<file path="src/rtl/cond_pkg.sv">
// rtl/cond_pkg.sv - shared condition codes, flag indices and IT state encoding
package cond_pkg;

  localparam logic [3:0] COND_EQ = 4'h0;
  localparam logic [3:0] COND_NE = 4'h1;
  localparam logic [3:0] COND_CS = 4'h2;
  localparam logic [3:0] COND_CC = 4'h3;
  localparam logic [3:0] COND_MI = 4'h4;
  localparam logic [3:0] COND_PL = 4'h5;
  localparam logic [3:0] COND_VS = 4'h6;
  localparam logic [3:0] COND_VC = 4'h7;
  localparam logic [3:0] COND_HI = 4'h8;
  localparam logic [3:0] COND_LS = 4'h9;
  localparam logic [3:0] COND_GE = 4'hA;
  localparam logic [3:0] COND_LT = 4'hB;
  localparam logic [3:0] COND_GT = 4'hC;
  localparam logic [3:0] COND_LE = 4'hD;
  localparam logic [3:0] COND_AL = 4'hE;
  localparam logic [3:0] COND_NV = 4'hF;

  localparam int FLAG_C = 3;
  localparam int FLAG_Z = 2;
  localparam int FLAG_N = 1;
  localparam int FLAG_V = 0;

  typedef enum logic {
    ST_IDLE   = 1'b0,
    ST_IT_RUN = 1'b1
  } it_state_t;

  // A single bank still needs a one-bit select so the port never collapses to zero width.
  function automatic int bank_width(input int banks);
    return (banks > 1) ? $clog2(banks) : 1;
  endfunction

endpackage

</file>
<file path="src/rtl/cond_flag_unit_if.sv">
// rtl/cond_flag_unit_if.sv - flag, bank and IT control bundle for cond_flag_unit
interface cond_flag_unit_if #(
  parameter int BANKS  = 2,
  parameter int MAX_IT = 4
);
  import cond_pkg::*;

  localparam int BW = bank_width(BANKS);
  localparam int CW = $clog2(MAX_IT + 1);

  logic [3:0]        flags_in;
  logic              flag_ld;
  logic [3:0]        flag_mask;
  logic              save;
  logic              restore;
  logic [BW-1:0]     bank_sel;
  logic [3:0]        cond_code;
  logic              instr_adv;
  logic              it_start;
  logic [3:0]        it_cond;
  logic [CW-1:0]     it_len;
  logic [MAX_IT-1:0] it_te;

  logic              c;
  logic              z;
  logic              n;
  logic              v;
  logic              cond_pass;
  logic              it_active;
  logic [CW-1:0]     it_remaining;
  logic              it_err;

  modport master (
    output flags_in, flag_ld, flag_mask, save, restore, bank_sel,
           cond_code, instr_adv, it_start, it_cond, it_len, it_te,
    input  c, z, n, v, cond_pass, it_active, it_remaining, it_err
  );

  modport slave (
    input  flags_in, flag_ld, flag_mask, save, restore, bank_sel,
           cond_code, instr_adv, it_start, it_cond, it_len, it_te,
    output c, z, n, v, cond_pass, it_active, it_remaining, it_err
  );

endinterface

</file>
<file path="src/rtl/cond_eval.sv">
// rtl/cond_eval.sv - combinational ARM condition-code evaluator over {C,Z,N,V}
module cond_eval
  import cond_pkg::*;
(
  input  logic [3:0] flags,
  input  logic [3:0] code,
  output logic       pass
);

  logic c, z, n, v;

  always_comb begin
    c    = flags[FLAG_C];
    z    = flags[FLAG_Z];
    n    = flags[FLAG_N];
    v    = flags[FLAG_V];
    pass = 1'b0;
    case (code)
      COND_EQ: pass = z;
      COND_NE: pass = !z;
      COND_CS: pass = c;
      COND_CC: pass = !c;
      COND_MI: pass = n;
      COND_PL: pass = !n;
      COND_VS: pass = v;
      COND_VC: pass = !v;
      COND_HI: pass = c && !z;
      COND_LS: pass = !c || z;
      COND_GE: pass = (n == v);
      COND_LT: pass = (n != v);
      COND_GT: pass = !z && (n == v);
      COND_LE: pass = z || (n != v);
      COND_AL: pass = 1'b1;
      default: pass = 1'b0;
    endcase
  end

endmodule

</file>
<file path="src/rtl/cond_flag_unit.sv">
// rtl/cond_flag_unit.sv - live C/Z/N/V flags, saved banks and IT-block predication
module cond_flag_unit
  import cond_pkg::*;
#(
  parameter int BANKS  = 2,
  parameter int MAX_IT = 4
) (
  input  logic            clk,
  input  logic            reset,
  cond_flag_unit_if.slave bus
);

  localparam int BW = bank_width(BANKS);
  localparam int CW = $clog2(MAX_IT + 1);
  localparam int NSLOT = 2 ** BW;

  it_state_t         state_q, state_d;
  logic [3:0]        live_q, live_d;
  logic [3:0]        bank_q [NSLOT];
  logic [3:0]        it_cond_q, it_cond_d;
  logic [MAX_IT-1:0] te_q, te_d;
  logic [CW-1:0]     rem_q, rem_d;
  logic              it_err_q;
  logic              illegal;
  logic              len_bad;
  logic [NSLOT-1:0]  bank_valid;
  logic              bank_ok;
  logic [3:0]        eff_code;
  logic              pass;

  // Select values beyond BANKS map to no bank, so save/restore there is a no-op.
  always_comb begin
    for (int i = 0; i < NSLOT; i++) begin
      bank_valid[i] = (i < BANKS);
    end
    bank_ok = bank_valid[bus.bank_sel];
  end

  always_comb begin
    live_d = live_q;
    if (bus.flag_ld) begin
      live_d = (bus.flags_in & bus.flag_mask) | (live_q & ~bus.flag_mask);
    end
    if (bus.restore && bank_ok) begin
      live_d = bank_q[bus.bank_sel];
    end
  end

  always_ff @(posedge clk) begin
    if (reset) begin
      live_q   <= 4'b0000;
      it_err_q <= 1'b0;
      for (int i = 0; i < NSLOT; i++) begin
        bank_q[i] <= 4'b0000;
      end
    end else begin
      live_q   <= live_d;
      it_err_q <= illegal;
      // Saves the pre-update flags, which makes a same-bank save+restore a swap.
      if (bus.save && bank_ok) begin
        bank_q[bus.bank_sel] <= live_q;
      end
    end
  end

  always_comb begin
    len_bad = (bus.it_len == '0) || (32'(bus.it_len) > 32'(MAX_IT));
    illegal = bus.it_start &&
              ((state_q == ST_IT_RUN) || len_bad || (bus.it_cond == COND_NV));
  end

  always_ff @(posedge clk) begin
    if (reset) begin
      state_q   <= ST_IDLE;
      it_cond_q <= 4'b0000;
      te_q      <= '0;
      rem_q     <= '0;
    end else begin
      state_q   <= state_d;
      it_cond_q <= it_cond_d;
      te_q      <= te_d;
      rem_q     <= rem_d;
    end
  end

  always_comb begin
    state_d   = state_q;
    it_cond_d = it_cond_q;
    te_d      = te_q;
    rem_d     = rem_q;
    eff_code  = bus.cond_code;
    case (state_q)
      ST_IDLE: begin
        // The IT instruction itself retires unpredicated and does not consume a slot.
        if (bus.it_start && !illegal) begin
          state_d   = ST_IT_RUN;
          it_cond_d = bus.it_cond;
          te_d      = bus.it_te;
          rem_d     = bus.it_len;
        end
      end
      ST_IT_RUN: begin
        if (it_cond_q == COND_AL) begin
          eff_code = COND_AL;
        end else begin
          eff_code = {it_cond_q[3:1], it_cond_q[0] ^ ~te_q[0]};
        end
        if (bus.instr_adv && !bus.it_start) begin
          te_d  = te_q >> 1;
          rem_d = rem_q - CW'(1);
          if (rem_q == CW'(1)) begin
            state_d = ST_IDLE;
          end
        end
      end
      default: begin
        state_d = ST_IDLE;
      end
    endcase
  end

  cond_eval u_eval (
    .flags (live_q),
    .code  (eff_code),
    .pass  (pass)
  );

  assign bus.c            = live_q[FLAG_C];
  assign bus.z            = live_q[FLAG_Z];
  assign bus.n            = live_q[FLAG_N];
  assign bus.v            = live_q[FLAG_V];
  assign bus.cond_pass    = pass;
  assign bus.it_active    = (state_q == ST_IT_RUN);
  assign bus.it_remaining = rem_q;
  assign bus.it_err       = it_err_q;

endmodule

</file>
<file path="src/flat_wrapper.sv">
// flat-port wrapper written by rule: the top's interface ports become plain ports
module cond_flag_unit_flat import cond_pkg::*;
#(
  parameter int BANKS  = 2,
  parameter int MAX_IT = 4
)
  (clk, reset, bus_flags_in, bus_flag_ld, bus_flag_mask, bus_save, bus_restore, bus_bank_sel, bus_cond_code, bus_instr_adv, bus_it_start, bus_it_cond, bus_it_len, bus_it_te, bus_c, bus_z, bus_n, bus_v, bus_cond_pass, bus_it_active, bus_it_remaining, bus_it_err);
  cond_flag_unit_if #(.BANKS(BANKS), .MAX_IT(MAX_IT)) bus_i ();
  input  logic clk;
  input  logic reset;
  input wire logic [$bits(bus_i.flags_in)-1:0] bus_flags_in;
  input wire logic [$bits(bus_i.flag_ld)-1:0] bus_flag_ld;
  input wire logic [$bits(bus_i.flag_mask)-1:0] bus_flag_mask;
  input wire logic [$bits(bus_i.save)-1:0] bus_save;
  input wire logic [$bits(bus_i.restore)-1:0] bus_restore;
  input wire logic [$bits(bus_i.bank_sel)-1:0] bus_bank_sel;
  input wire logic [$bits(bus_i.cond_code)-1:0] bus_cond_code;
  input wire logic [$bits(bus_i.instr_adv)-1:0] bus_instr_adv;
  input wire logic [$bits(bus_i.it_start)-1:0] bus_it_start;
  input wire logic [$bits(bus_i.it_cond)-1:0] bus_it_cond;
  input wire logic [$bits(bus_i.it_len)-1:0] bus_it_len;
  input wire logic [$bits(bus_i.it_te)-1:0] bus_it_te;
  output wire logic [$bits(bus_i.c)-1:0] bus_c;
  output wire logic [$bits(bus_i.z)-1:0] bus_z;
  output wire logic [$bits(bus_i.n)-1:0] bus_n;
  output wire logic [$bits(bus_i.v)-1:0] bus_v;
  output wire logic [$bits(bus_i.cond_pass)-1:0] bus_cond_pass;
  output wire logic [$bits(bus_i.it_active)-1:0] bus_it_active;
  output wire logic [$bits(bus_i.it_remaining)-1:0] bus_it_remaining;
  output wire logic [$bits(bus_i.it_err)-1:0] bus_it_err;
  assign bus_i.flags_in = bus_flags_in;
  assign bus_i.flag_ld = bus_flag_ld;
  assign bus_i.flag_mask = bus_flag_mask;
  assign bus_i.save = bus_save;
  assign bus_i.restore = bus_restore;
  assign bus_i.bank_sel = bus_bank_sel;
  assign bus_i.cond_code = bus_cond_code;
  assign bus_i.instr_adv = bus_instr_adv;
  assign bus_i.it_start = bus_it_start;
  assign bus_i.it_cond = bus_it_cond;
  assign bus_i.it_len = bus_it_len;
  assign bus_i.it_te = bus_it_te;
  assign bus_c = bus_i.c;
  assign bus_z = bus_i.z;
  assign bus_n = bus_i.n;
  assign bus_v = bus_i.v;
  assign bus_cond_pass = bus_i.cond_pass;
  assign bus_it_active = bus_i.it_active;
  assign bus_it_remaining = bus_i.it_remaining;
  assign bus_it_err = bus_i.it_err;
  cond_flag_unit #(.BANKS(BANKS), .MAX_IT(MAX_IT)) u_core (.clk(clk), .reset(reset), .bus(bus_i));
endmodule
</file>
<file path="config.mk">
export PLATFORM = ihp-sg13g2
export DESIGN_NAME = cond_flag_unit_flat
export DESIGN_NICKNAME = d
export VERILOG_FILES = /design/src/rtl/cond_pkg.sv /design/src/rtl/cond_flag_unit_if.sv /design/src/rtl/cond_eval.sv /design/src/rtl/cond_flag_unit.sv /design/src/flat_wrapper.sv
export SDC_FILE = /design/constraint.sdc
export NUM_CORES = 1
export LEC_CHECK = 0
export BUFFER_PORTS_ARGS = -buffer_cell sg13g2_buf_2
export CAP_MARGIN = 25
export CORE_MARGIN = 22
export CORE_UTILIZATION = 33
export CTS_CLUSTER_DIAMETER = 120
export DETAILED_ROUTE_END_ITERATION = 6
export GPL_TIMING_DRIVEN = 0
export SLEW_MARGIN = 20
export SYNTH_ARGS = -nofsm -noshare
export SYNTH_HDL_FRONTEND = slang
export SYNTH_SLANG_ARGS = --single-unit
</file>
<file path="constraint.sdc">
create_clock -name clk -period 1.1 [get_ports clk]
set_clock_uncertainty 0.05 [all_clocks]
set_input_delay 0.165 -clock clk [delete_from_list [all_inputs] [get_ports clk]]
set_output_delay 0.165 -clock clk [all_outputs]
set_load 0.01 [all_outputs]
</file>
# == Yosys cells after proc, flatten, opt, wreduce, memory -nomap -nowiden ==
# Memories as Yosys holds them, arrays and structs flattened.
# Cells that the tools add are included.
# totals
elab_cells,86
memories,1
input_bits,31
output_inout_bits,10
ff_bits,17
ramBits,8
# op_classes
n_addsub,1
n_bitwise,7
order_cmp,2
n_mux,24
n_eq_ne,21
reduce_logical,24
# memory_table
memory,depth,word_bits,read_ports,rd_clocked_by_memory_dff,write_ports,line,source
u_core.bank_q,2,4,1,0,2,cond_flag_unit.sv:19,logic [3:0] bank_q [NSLOT];
# op_table
cell,n
$eq 4x4->1 const B,9
$mux 4,7
$eq 4x3->1 const B,4
$pmux 1 s15,1
$mux 1,11
$and 4x4->4,2
$eq 4x2->1 const B,2
$pmux 4 s2,1
$logic_and 1x1->1,7
$logic_not 1->1,6
$mux 3,2
$pmux 3 s2,1
$logic_or 1x1->1,5
$eq 4x1->1 const B,1
$logic_not 4->1,1
$not 4->4,1
$or 4x4->4,1
$reduce_and 2->1,2
$reduce_or 4->1,1
$eq 3x1->1 const B,1
$gt 3x3->1 const B,1
$logic_not 3->1,1
$sub 3x1->3 const B,1
$lt 1x2->1 const B,1
other kinds (8),9

# == Logic depth before layout (Yosys ltp) ==
# Gate-level depths: netlist of run 1.
# depth
depth_word,9
ltp_mapped,8
ltp_nobuf,5

# == Cells and area by module ==
# Synthesis of run 1 repeated with hierarchy kept, for this count alone.
# unflattened
hier_cells,170
area_unflattened_um2,2672.6
# by_module_without_submodules
module,n_inst,area_per_inst_um2,seq_area_each_um2,cells_each
cond_flag_unit,1,2534.7,1224.7,156
cond_eval,1,137.9,0.0,14

# == Least setup slack after synthesis of run 1 ==
# OpenSTA, ideal clock, no wires.
# synth_path
path_kind,flip-flop to output port
startpoint,"register u_core.state_q, in the netlist u_core.bus.it_active"
endpoint,output bus_cond_pass
arrival_time_ns,0.919
path_buffers,1
required_time_ns,0.885
path_stages_with_launch,6
slack_ns,-0.034
path_cell_list,dfrbpq_1 buf_8 mux2_1 a221oi_1 nor3_1 a221oi_1
# synth_via
elab_chain_len,3
elab_cells_between_ends,17
cone_classes,eq/ne (14); mux (2); reduce/logical (1)
# synth_rtl
item,line,source
start: declaration,cond_flag_unit.sv:17,"it_state_t state_q, state_d;"
start signal: assignment,cond_flag_unit.sv:79,state_q <= state_d;
$mux 4 (*),cond_flag_unit.sv:92,case (state_q)
$eq 4x4->1 (tied with other cells),cond_eval.sv:18,case (code)
$pmux 1 s15 (*),cond_eval.sv:18,
end: declaration,flat_wrapper.sv:27,output wire logic [$bits(bus_i.cond_pass)-1:0] bus_cond_pass;
# Every way passes the cells marked *; elsewhere a longest branch is shown, timed or not.

# == Worst setup path in the final report of run 1 ==
# Ends and elaborated chain as after synthesis.

==> results of run 1 <==
[layout make-up]
type,instances,area share
repair buffers,57,0.1662
inverters,4,0.007418
plain buffers,7,0.02720
clock buffers,5,0.01978
flip-flops and latches,25,0.3343
multi-input cells,144,0.3912
clock inverters,3,0.004451
tie cells,25,0.04946
[metal layers]
metal   up-vias  share of wire
Metal1      802              -
Metal3        8           0.40
Metal5        -              0
Metal4        0         0.0092
Metal2      616           0.59
[through the flow]
step / worst slack (ps) / std cells
global placement: -92.18 / 246
CTS: -318.5 / 268
floorplan: 10.85 / 207
detailed placement: -575.8 / 257
global route: -405.4 / 270
finish: -296.3 / 270
[how the worst min path moves through the flow]
stage | start | end | slack (ps) | cells after the start
global route | bus_it_cond[2] | u_core.it_cond_q[2] | 100 | 3
floorplan | bus_it_cond[1] | u_core.it_cond_q[1] | 220 | 2
finish | bus_it_cond[1] | u_core.it_cond_q[1] | 110 | 3
CTS | bus_it_cond[1] | u_core.it_cond_q[1] | 100 | 3
detailed placement | u_core.te_q[1] | u_core.te_q[1] | 240 | 2
global placement | u_core.te_q[2] | u_core.te_q[2] | 240 | 2
[kinds of logic (layout without fill, tap and decap cells)]
group	Yosys count	after routing	synth area share
and+or+nand+nor	89	89	0.2675
AOI/OAI and AO/OA	43	43	0.1513
DFF	25	25	0.4383
buffers and inverters	13	76	0.06234
muxes	12	12	0.07793
other	1	25	0.002598
[power by group]
part | switching (mW) | internal (mW)
clock network | 0.195 | 0.176
logic | 0.170 | 0.199
registers | 0.0230 | 1.28
[worst max-delay path: cells and delay by family, from the launching register on]
kind	cells	cell delay (ps)
flops	1	220
simple gates	1	70
mux	1	180
buf+inv	2	210
compound gates	2	320
[registers in the layout, indices dropped and copies added, names as in the netlist]
register and cells:
u_core.bank_q 8, u_core.bus.it_active 1, u_core.bus.it_err 1, u_core.bus.it_remaining 3, u_core.it_cond_q 4, u_core.live_q 4, u_core.te_q 4
[cell usage in the layout, fill, tap and decap left out]
cell / n
dfrbpq_2: 1
a22oi_1: 4
mux2_2: 1
buf_2: 44
a21oi_2: 6
o21ai_1: 12
nand3b_1: 1
buf_4: 6
a21oi_1: 15
nor3_1: 4
and4_2: 1
inv_4: 1
a221oi_1: 2
tiehi: 25
nor2_1: 15
a21o_1: 4
dfrbpq_1: 24
buf_16: 2
nand4_1: 2
nor2b_1: 7
inv_1: 6
buf_8: 5
buf_1: 12
or3_1: 1
nor4_1: 1
nand2_2: 3
nand2_1: 25
mux2_1: 11
nand2b_1: 9
nand3_1: 14
and2_1: 6
[timing repair]
item                                    4_1_cts  5_1_grt
setup buffers                                 5        3
resized for setup                            22       11
pin swaps                                    10        2
endpoints found under the setup margin       14       13
==> flow_metrics.env, run 1 <==
export IMPL_status="complete, but fails checks"
export IMPL_violations="setup timing"
export IMPL_hold_buffers=0
export IMPL_synth_cell_types=24
export IMPL_critPathLaunch="u_core.bus.it_active"
export IMPL_first_pass_iters=3
export IMPL_layout_nets=300
export IMPL_post_synth_top_count_cell="nand2_1"
export IMPL_wl_metal2_mm=3.406
export IMPL_grt_usage=0.04485
export IMPL_grt_first_pass_wirelength_mm=9.057
export IMPL_ir_worst_vdd_v=0.004694
export IMPL_p_leak_nw=301.8
export IMPL_fill_cells=555
export IMPL_setup_violations_final=13
export IMPL_rsz0062_at_grt="yes"
export IMPL_timing_rr_end="u_core.te_q[2]"
export IMPL_yosys_warnings=1
export IMPL_vias=1426
export IMPL_htreeDepth=2
export IMPL_utilization=0.4411
export IMPL_relSlewSlack=0.9167
export IMPL_fin_total_pwr_mw=2.045
export IMPL_syn_to_final_growth_pct=31.30
export IMPL_fanout_violations=0
export IMPL_cp_cell_sequence="buf_2 -> mux2_1 -> a221oi_1 -> nor3_1 -> a221oi_1 -> buf_2"
export IMPL_dieArea_um2=18500
export IMPL_clk_latency_ps=190
export IMPL_cp_required_ps=880
export IMPL_die_y_um=136.0
export IMPL_synth_area_um2=2794
export IMPL_ys_seq_area_frac=0.4383
export IMPL_post_route_min_period_ps=1396
export IMPL_use_metal4=0
export IMPL_timing_worst_setup_path_type="reg -> out"
export IMPL_report_final_hold_viol_count=0
export IMPL_maxCapViolCount=0
export IMPL_wl_per_cell_um=21.36
export IMPL_synth_area_leader_cell="dfrbpq_1"
export IMPL_io_pin_count=41
export IMPL_gp_congestion=0.4907
export IMPL_tightestPinTransition_ps=208.9
export IMPL_grt_use_metal2=0.1218
export IMPL_drive_above_1_share=0.2593
export IMPL_worstPathArrival_ps=1180
export IMPL_cts_tree="built"
export IMPL_rows=24
export IMPL_antenna_found_initial=0
export IMPL_metal3_usage=0.06500
export IMPL_port_buffer_count=39
export IMPL_synth_area_leaders="dfrbpq_1, mux2_1, nand2_1"
export IMPL_grt_busiest_layer="Metal2"
export IMPL_crit_end="bus_cond_pass"
export IMPL_drv_slew=0
export IMPL_num_tap_cells=0
export IMPL_synth_top_area_share=0.4383
export IMPL_postLayoutCellArea_um2=3669
export IMPL_max_stage_delay_ps=220
export IMPL_avgSynthCellArea_um2=15.27
export IMPL_rrSetupSlack_ps=-140
export IMPL_fin_ws_ps=-296.3
export IMPL_drtAntennaViolNets=0
export IMPL_dr_wl_metal4_um=53
export IMPL_root_buffer="buf_4"
export IMPL_cts_sink_count=25
export IMPL_hpwl_mm=4.673
export IMPL_routed_via_density=5.281
export IMPL_fmax_mhz=716.2
export IMPL_tns_ps=-1348
export IMPL_grt_max_degree=9
export IMPL_timing_final_crit_share=1.269
export IMPL_fp_coreArea_um2=8317
export IMPL_power_density_nw_per_um2=557.5
export IMPL_wl_metal3_mm=2.305
export IMPL_diodes=0
export IMPL_grt_overflow=0
export IMPL_clock_path_buffers=2
export IMPL_slowest_stage="dfrbpq_2"
export IMPL_regArea_um2=1227
export IMPL_cp_max_fo=3
export IMPL_multi_input_area_um2=1435
export IMPL_rr_worst_depth=9
export IMPL_synthFlopType="dfrbpq_1"
export IMPL_cp_start_kind="register"
export IMPL_grt_pass1_vias=1457
export IMPL_clk_pin_slew_ps=40
export IMPL_die_x_um=136.0
export IMPL_initial_core_util=0.3360
export IMPL_drc_errors=0
export IMPL_placed_cell_area_um2=3404
export IMPL_ys_ff_latch=25
export IMPL_cts_buffers=5
export IMPL_drt_total_wl_mm=5.766
export IMPL_drt_initial_drc_count=53
export IMPL_hold_path_class="in -> reg"
export IMPL_synthCells=183
export IMPL_reg2reg_from="u_core.bus.it_active"
export IMPL_synth_common_cells="nand2_1, dfrbpq_1, a21oi_1, nor2_1, nand3_1"
export IMPL_cp_end_kind="primary output"
export IMPL_whs_ps=109.2
Note: power is estimated with default switching activity, not from simulation.
==> run 2, diff against run 1 <==
--- a/config.mk
+++ b/config.mk
@@ -5,6 +5,7 @@
 export SDC_FILE = /design/constraint.sdc
 export NUM_CORES = 1
 export LEC_CHECK = 0
+export ABC_AREA = 1
 export BUFFER_PORTS_ARGS = -buffer_cell sg13g2_buf_2
 export CAP_MARGIN = 25
 export CORE_MARGIN = 22
==> run 2 against run 1 <==
Net effect:
- the flow still finishes with violations (setup timing)
- register-to-register slack improved by 110 ps
- worst hold slack got worse by 24 ps
- sequential share of layout area increased by 0.38 points
- global-route usage increased by 0.084 points
- combinational power increased by 4%
- wire length increased by 4.6%
- cell count increased by 7.8%
- non-clock buffer count unchanged
- via count increased by 4.8%
- largest power group unchanged
==> flow_metrics.env, run 2 <==
export IMPL_status="complete, but fails checks"
export IMPL_violations="setup timing"
export IMPL_power_frac_seq=0.636
export IMPL_gp_congestion=0.4747
export IMPL_grt_usage=0.04569
export IMPL_fin_total_pwr_mw=2.092
export IMPL_synth_area_um2=2736
export IMPL_synth_common_cells="nand2_1, a21oi_1, dfrbpq_1, inv_1, o21ai_1"
export IMPL_tightestPinTransition_ps=190.7
export IMPL_cts_buffers=5
export IMPL_port_buffer_count=38
export IMPL_clk_latency_ps=190
export IMPL_rows=23
export IMPL_cp_max_fo=6
export IMPL_die_y_um=135.1
export IMPL_hold_path_class="in -> reg"
export IMPL_clockPowerShare=0.181
export IMPL_cts_sink_count=25
export IMPL_drt_total_wl_mm=6.029
export IMPL_fp_coreArea_um2=7887
export IMPL_post_route_min_period_ps=1359
export IMPL_drtAntennaViolNets=0
export IMPL_clk_pin_slew_ps=50
export IMPL_ir_worst_vdd_v=0.003444
export IMPL_swShare=0.2085
export IMPL_synthFlopType="dfrbpq_1"
export IMPL_timing_worst_setup_path_type="reg -> out"
export IMPL_relSlewSlack=0.9240
export IMPL_power_density_nw_per_um2=576.8
export IMPL_synth_top_area_share=0.4476
export IMPL_utilization=0.4599
export IMPL_drive_above_1_share=0.2474
export IMPL_layout_nets=321
export IMPL_synthCells=200
export IMPL_synth_area_leaders="dfrbpq_1, nand2_1, a21oi_1"
export IMPL_first_pass_iters=5
export IMPL_largest_register_ffs=8
export IMPL_top_register="u_core.bank_q"
export IMPL_drt_initial_drc_count=66
export IMPL_dieArea_um2=18240
export IMPL_cp_end_kind="primary output"
export IMPL_ys_seq_area_frac=0.4476
export IMPL_setup_violations_final=7
export IMPL_synth_cell_types=26
export IMPL_power_switching_uw=436.1
export IMPL_root_buffer="buf_4"
export IMPL_synth_area_leader_cell="dfrbpq_1"
export IMPL_antenna_found_initial=0
export IMPL_post_synth_top_count_cell="nand2_1"
export IMPL_rsz0062_at_grt="yes"
export IMPL_hpwl_mm=4.659
export IMPL_fmax_mhz=735.6
export IMPL_io_pin_count=41
export IMPL_grt_max_degree=9
export IMPL_htreeDepth=2
export IMPL_intPower_mw=1.656
export IMPL_routed_via_density=5.134
export IMPL_maxCapViolCount=0
export IMPL_cts_tree="built"
export IMPL_wl_per_cell_um=20.72
export IMPL_num_tap_cells=0
export IMPL_grt_pass1_vias=1458
export IMPL_drv_slew=0
export IMPL_vias=1494
export IMPL_diodes=0
export IMPL_mostFrequentLayoutCell="buf_2"
export IMPL_timing_final_crit_share=1.236
export IMPL_drc_errors=0
export IMPL_report_final_hold_viol_count=0
export IMPL_p_leak_nw=281.8
export IMPL_fanout_violations=0
export IMPL_cp_required_ps=880
export IMPL_power_frac_comb=0.183
export IMPL_syn_to_final_growth_pct=32.56
export IMPL_cp_start_kind="register"
export IMPL_worstPathArrival_ps=1140
export IMPL_avgSynthCellArea_um2=13.68
export IMPL_final_cell_mix="buf_2, nand2_1, tiehi"
export IMPL_die_x_um=135.1
export IMPL_grt_first_pass_wirelength_mm=9.014
export IMPL_clock_path_buffers=2
export IMPL_whs_ps=84.86
export IMPL_fin_ws_ps=-259.5
export IMPL_grt_overflow=0
export IMPL_yosys_warnings=1
export IMPL_initial_core_util=0.3469
export IMPL_ys_ff_latch=25
## run 2: routing by layer
layer   wire, um  track usage  share of wire  vias up
Metal5         0            0              0        -
Metal4        92            0          0.015        0
Metal3      2168      0.06045           0.36       19
Metal2      3768       0.1316           0.62      644
Metal1         -            -              -      831
## run 2: cell families after synthesis
family	Yosys count	synth area share
AND/OR/NAND/NOR	103	0.3203
AO/OA/AOI/OAI	43	0.1459
flip-flops	25	0.4476
buffers and inverters	24	0.06233
XOR/XNOR	4	0.02122
other	1	0.002653
## run 2: final timing paths
| path | slack, ps | end | startpoint | depth (start not counted) |
|---|---|---|---|---|
| max | -260 | bus_cond_pass | u_core.bus.it_active | 11 |
| max reg2reg | -30 | u_core.te_q[2] | u_core.bus.it_active | 12 |
| min reg2reg | 250 | u_core.bank_q[1][1] | u_core.bank_q[1][1] | 2 |
| min | 80 | u_core.bus.it_err | bus_it_start | 2 |
## run 2: power by group through the flow
stage / registers [mW] / clock network, mW / logic [mW]
final: 1.33 / 0.379 / 0.383
after global routing: 1.33 / 0.422 / 0.425
after CTS: 1.33 / 0.392 / 0.361
after detailed placement: 1.34 / 0 / 0.324
after global placement: 1.34 / 0 / 0.310
after floorplan: 1.34 / 0 / 0.203
## run 2: what timing repair did
| action | 4_1_cts | 5_1_grt |
|---|---|---|
| setup endpoints to repair | 12 | 6 |
| setup buffers | 7 | 8 |
| resized for setup | 20 | 9 |
| hold buffers | 0 | 0 |
| pin swaps | 6 | 7 |
## run 2: worst max-delay path, cell delays in order, from the launching register on
cell and delay, ps:
dfrbpq_2 230, buf_16 90, inv_8 30, nand2_2 30, nand2_2 90, nand3_1 70, nand3_1 110, nand2_1 50
nand2_1 50, nand2_1 40, nand3_1 60, buf_2 90
## run 2: metrics by stage
step / instances / worst slack, ps / TNS, ps / instance area [um^2]
5_1_grt: 291 / -368.8 / -1044 / 3627
3_3_place_gp: 262 / -134.9 / -460.4 / 3255
2_1_floorplan: 224 / 8.810 / 0 / 2910
6_report: 291 / -259.5 / -414.1 / 3627
3_5_place_dp: 269 / -401.6 / -3023 / 3306
4_1_cts: 283 / -263.8 / -263.8 / 3531
## run 2: final cells by class
class / instances / area, um^2
fill: 496 / 4260
multi-input combinational: 150 / 1375
sequential: 25 / 1227
timing repair buffer: 60 / 595.1
tie: 25 / 181.4
inverter: 19 / 121.6
clock buffer: 5 / 72.58
buffer: 4 / 38.10
clock inverter: 3 / 16.33
==> run 3, diff against run 2 <==
--- a/config.mk
+++ b/config.mk
@@ -13,6 +13,7 @@
 export CTS_CLUSTER_DIAMETER = 120
 export DETAILED_ROUTE_END_ITERATION = 6
 export GPL_TIMING_DRIVEN = 0
+export SETUP_SLACK_MARGIN = 0.5
 export SLEW_MARGIN = 20
 export SYNTH_ARGS = -nofsm -noshare
 export SYNTH_HDL_FRONTEND = slang
==> run 3 against run 2 <==
Net effect:
- the flow still finishes with violations (setup timing)
- maximum frequency fell by 2.2%
- register-to-register slack worse by 130 ps
- flip-flop and latch count stayed put
- total power up 6.3%
- count of clock-buffer cells in the layout is the same
- cell area increased by 17%
- via count is 4.4% higher
- sequential power about the same
- clock power is 1% lower
- die area unchanged
- combinational power grew 34%
- critical path depth grew 1
- critical endpoint unchanged
- highest routed layer unchanged
==> flow_metrics.env, run 3 (synthesis gave the netlist of run 2 again) <==
export IMPL_status="complete, but fails checks"
export IMPL_timing_final_crit_share=1.264
export IMPL_drt_initial_drc_count=67
export IMPL_violations="setup timing"
export IMPL_tightestPinTransition_ps=189.5
export IMPL_drv_slew=0
export IMPL_cts_buffers=5
export IMPL_wl_per_cell_um=20.80
export IMPL_first_pass_iters=4
export IMPL_rows=23
export IMPL_root_buffer="buf_4"
export IMPL_initial_core_util=0.3469
export IMPL_diodes=0
export IMPL_hp_start="reset"
export IMPL_report_final_hold_viol_count=0
export IMPL_fin_ws_ps=-290.6
export IMPL_io_pin_count=41
export IMPL_grt_max_degree=9
export IMPL_clk_latency_ps=200
export IMPL_top_register="u_core.bank_q"
export IMPL_fin_total_pwr_mw=2.225
export IMPL_reg2reg_from="u_core.bus.it_active"
export IMPL_cp_required_ps=880
export IMPL_power_density_nw_per_um2=523.8
export IMPL_post_route_min_period_ps=1391
export IMPL_grt_pass1_vias=1552
export IMPL_die_y_um=135.1
export IMPL_layout_nets=338
export IMPL_worstPathArrival_ps=1180
export IMPL_whs_endpoint="u_core.live_q[3]"
export IMPL_place_ws_ps=-413.0
export IMPL_maxCapViolCount=0
export IMPL_syn_to_final_growth_pct=55.24
export IMPL_drive_above_1_share=0.3831
export IMPL_cp_start_kind="register"
export IMPL_relSlewSlack=0.9244
export IMPL_fmax_mhz=719.1
export IMPL_hold_buffers=0
export IMPL_grt_first_pass_wirelength_mm=9.583
export IMPL_cp_end_kind="primary output"
export IMPL_grt_usage=0.04790
export IMPL_fp_coreArea_um2=7887
export IMPL_whs_ps=37.01
export IMPL_fill_cells=475
export IMPL_final_cell_mix="buf_2, nand2_1, tiehi"
export IMPL_hpwl_mm=4.651
export IMPL_tns_ps=-1453
export IMPL_setup_violations_final=11
export IMPL_ir_worst_vdd_v=0.003028
export IMPL_gp_congestion=0.4696
export IMPL_utilization=0.5385
export IMPL_rrSetupSlack_ps=-160
export IMPL_port_buffer_count=38
export IMPL_num_tap_cells=0
export IMPL_routed_via_density=5.062
export IMPL_p_leak_nw=255.3
export IMPL_drtAntennaViolNets=0
export IMPL_rr_worst_depth=14
export IMPL_vias=1559
export IMPL_drt_total_wl_mm=6.405
export IMPL_cts_tree="built"
export IMPL_place_inst=269
export IMPL_grt_overflow=0
export IMPL_final_cells=308
export IMPL_die_x_um=135.1
export IMPL_cts_sink_count=25
export IMPL_timing_rr_end="u_core.te_q[2]"
export IMPL_timing_worst_setup_path_type="reg -> out"
export IMPL_min_path_cells=2
export IMPL_rsz0062_at_grt="yes"
export IMPL_mostFrequentLayoutCell="buf_2"
export IMPL_clk_pin_slew_ps=50
export IMPL_drc_errors=0
export IMPL_clock_path_buffers=2
export IMPL_fanout_violations=0
export IMPL_cp_max_fo=5
export IMPL_placed_cell_area_um2=3478
export IMPL_dieArea_um2=18240
export IMPL_htreeDepth=2
export IMPL_hold_path_class="in -> reg"
export IMPL_postLayoutCellArea_um2=4248
export IMPL_antenna_found_initial=0
export IMPL_largest_register_ffs=8
[run 3: cell count changes in the layout (fill, tap and decap cells not counted), moves of 5 or more]
cell / change
dfrbpq_1: -7
a21oi_1: -5
dfrbpq_2: +7
nand2_2: +7
nand2_1: -7
a21oi_2: +5
inv_1: -10
buf_8: +11
[run 3: where the power goes]
| group | switching [mW] | total [mW] | internal, mW |
|---|---|---|---|
| sequential | 0.0303 | 1.34 | 1.31 |
| combinational | 0.240 | 0.515 | 0.275 |
| clock | 0.198 | 0.375 | 0.176 |
[run 3: routing by layer]
layer,part of all wire,wire length (um),vias up,GRT usage
Metal4,0.0034,22,0,0
Metal1,-,-,868,-
Metal2,0.64,4080,685,0.1377
Metal3,0.36,2302,6,0.06361
Metal5,0,0,-,0
[run 3: layout make-up]
| cell class | instances | area, um^2 | share of cell area |
|---|---|---|---|
| multi-input combinational | 150 | 1457 | 0.3430 |
| sequential | 25 | 1239 | 0.2918 |
| timing repair buffer | 76 | 938.0 | 0.2208 |
| inverter | 19 | 190.5 | 0.04485 |
| tie | 25 | 181.4 | 0.04272 |
| buffer | 5 | 152.4 | 0.03588 |
| clock buffer | 5 | 72.58 | 0.01709 |
| clock inverter | 3 | 16.33 | 0.003845 |
[run 3: worst max path at each step]
stage / end / depth (start not counted) / slack (ps) / startpoint
finish: bus_cond_pass / 12 / -290 / u_core.bus.it_active
global route: bus_cond_pass / 13 / -430 / u_core.bus.it_active
CTS: bus_cond_pass / 12 / -310 / u_core.bus.it_active
detailed placement: u_core.bus.it_remaining[1] / 11 / -410 / u_core.bus.it_active
global placement: u_core.te_q[2] / 10 / -60 / bus_it_len[0]
floorplan: bus_cond_pass / 11 / 80 / u_core.bus.it_active
[run 3: worst max-delay path, stage by stage (launching register included)]
cell and delay, ps:
dfrbpq_2 200, buf_8 80, buf_16 70, inv_8 30, nand2_2 30, nand2_2 90, nand2_1 60, nand3_1 100
nand2_1 60, nand2_1 50, nand3_1 40, nand3_1 80, buf_2 100
[run 3: what timing repair did]
item                                    4_1_cts  5_1_grt
gates resized for setup                      44       25
setup buffers                                26        5
pin swaps                                    17       12
gates cloned                                  0        0
endpoints found under the hold margin         0        0
endpoints found under the setup margin       35       33
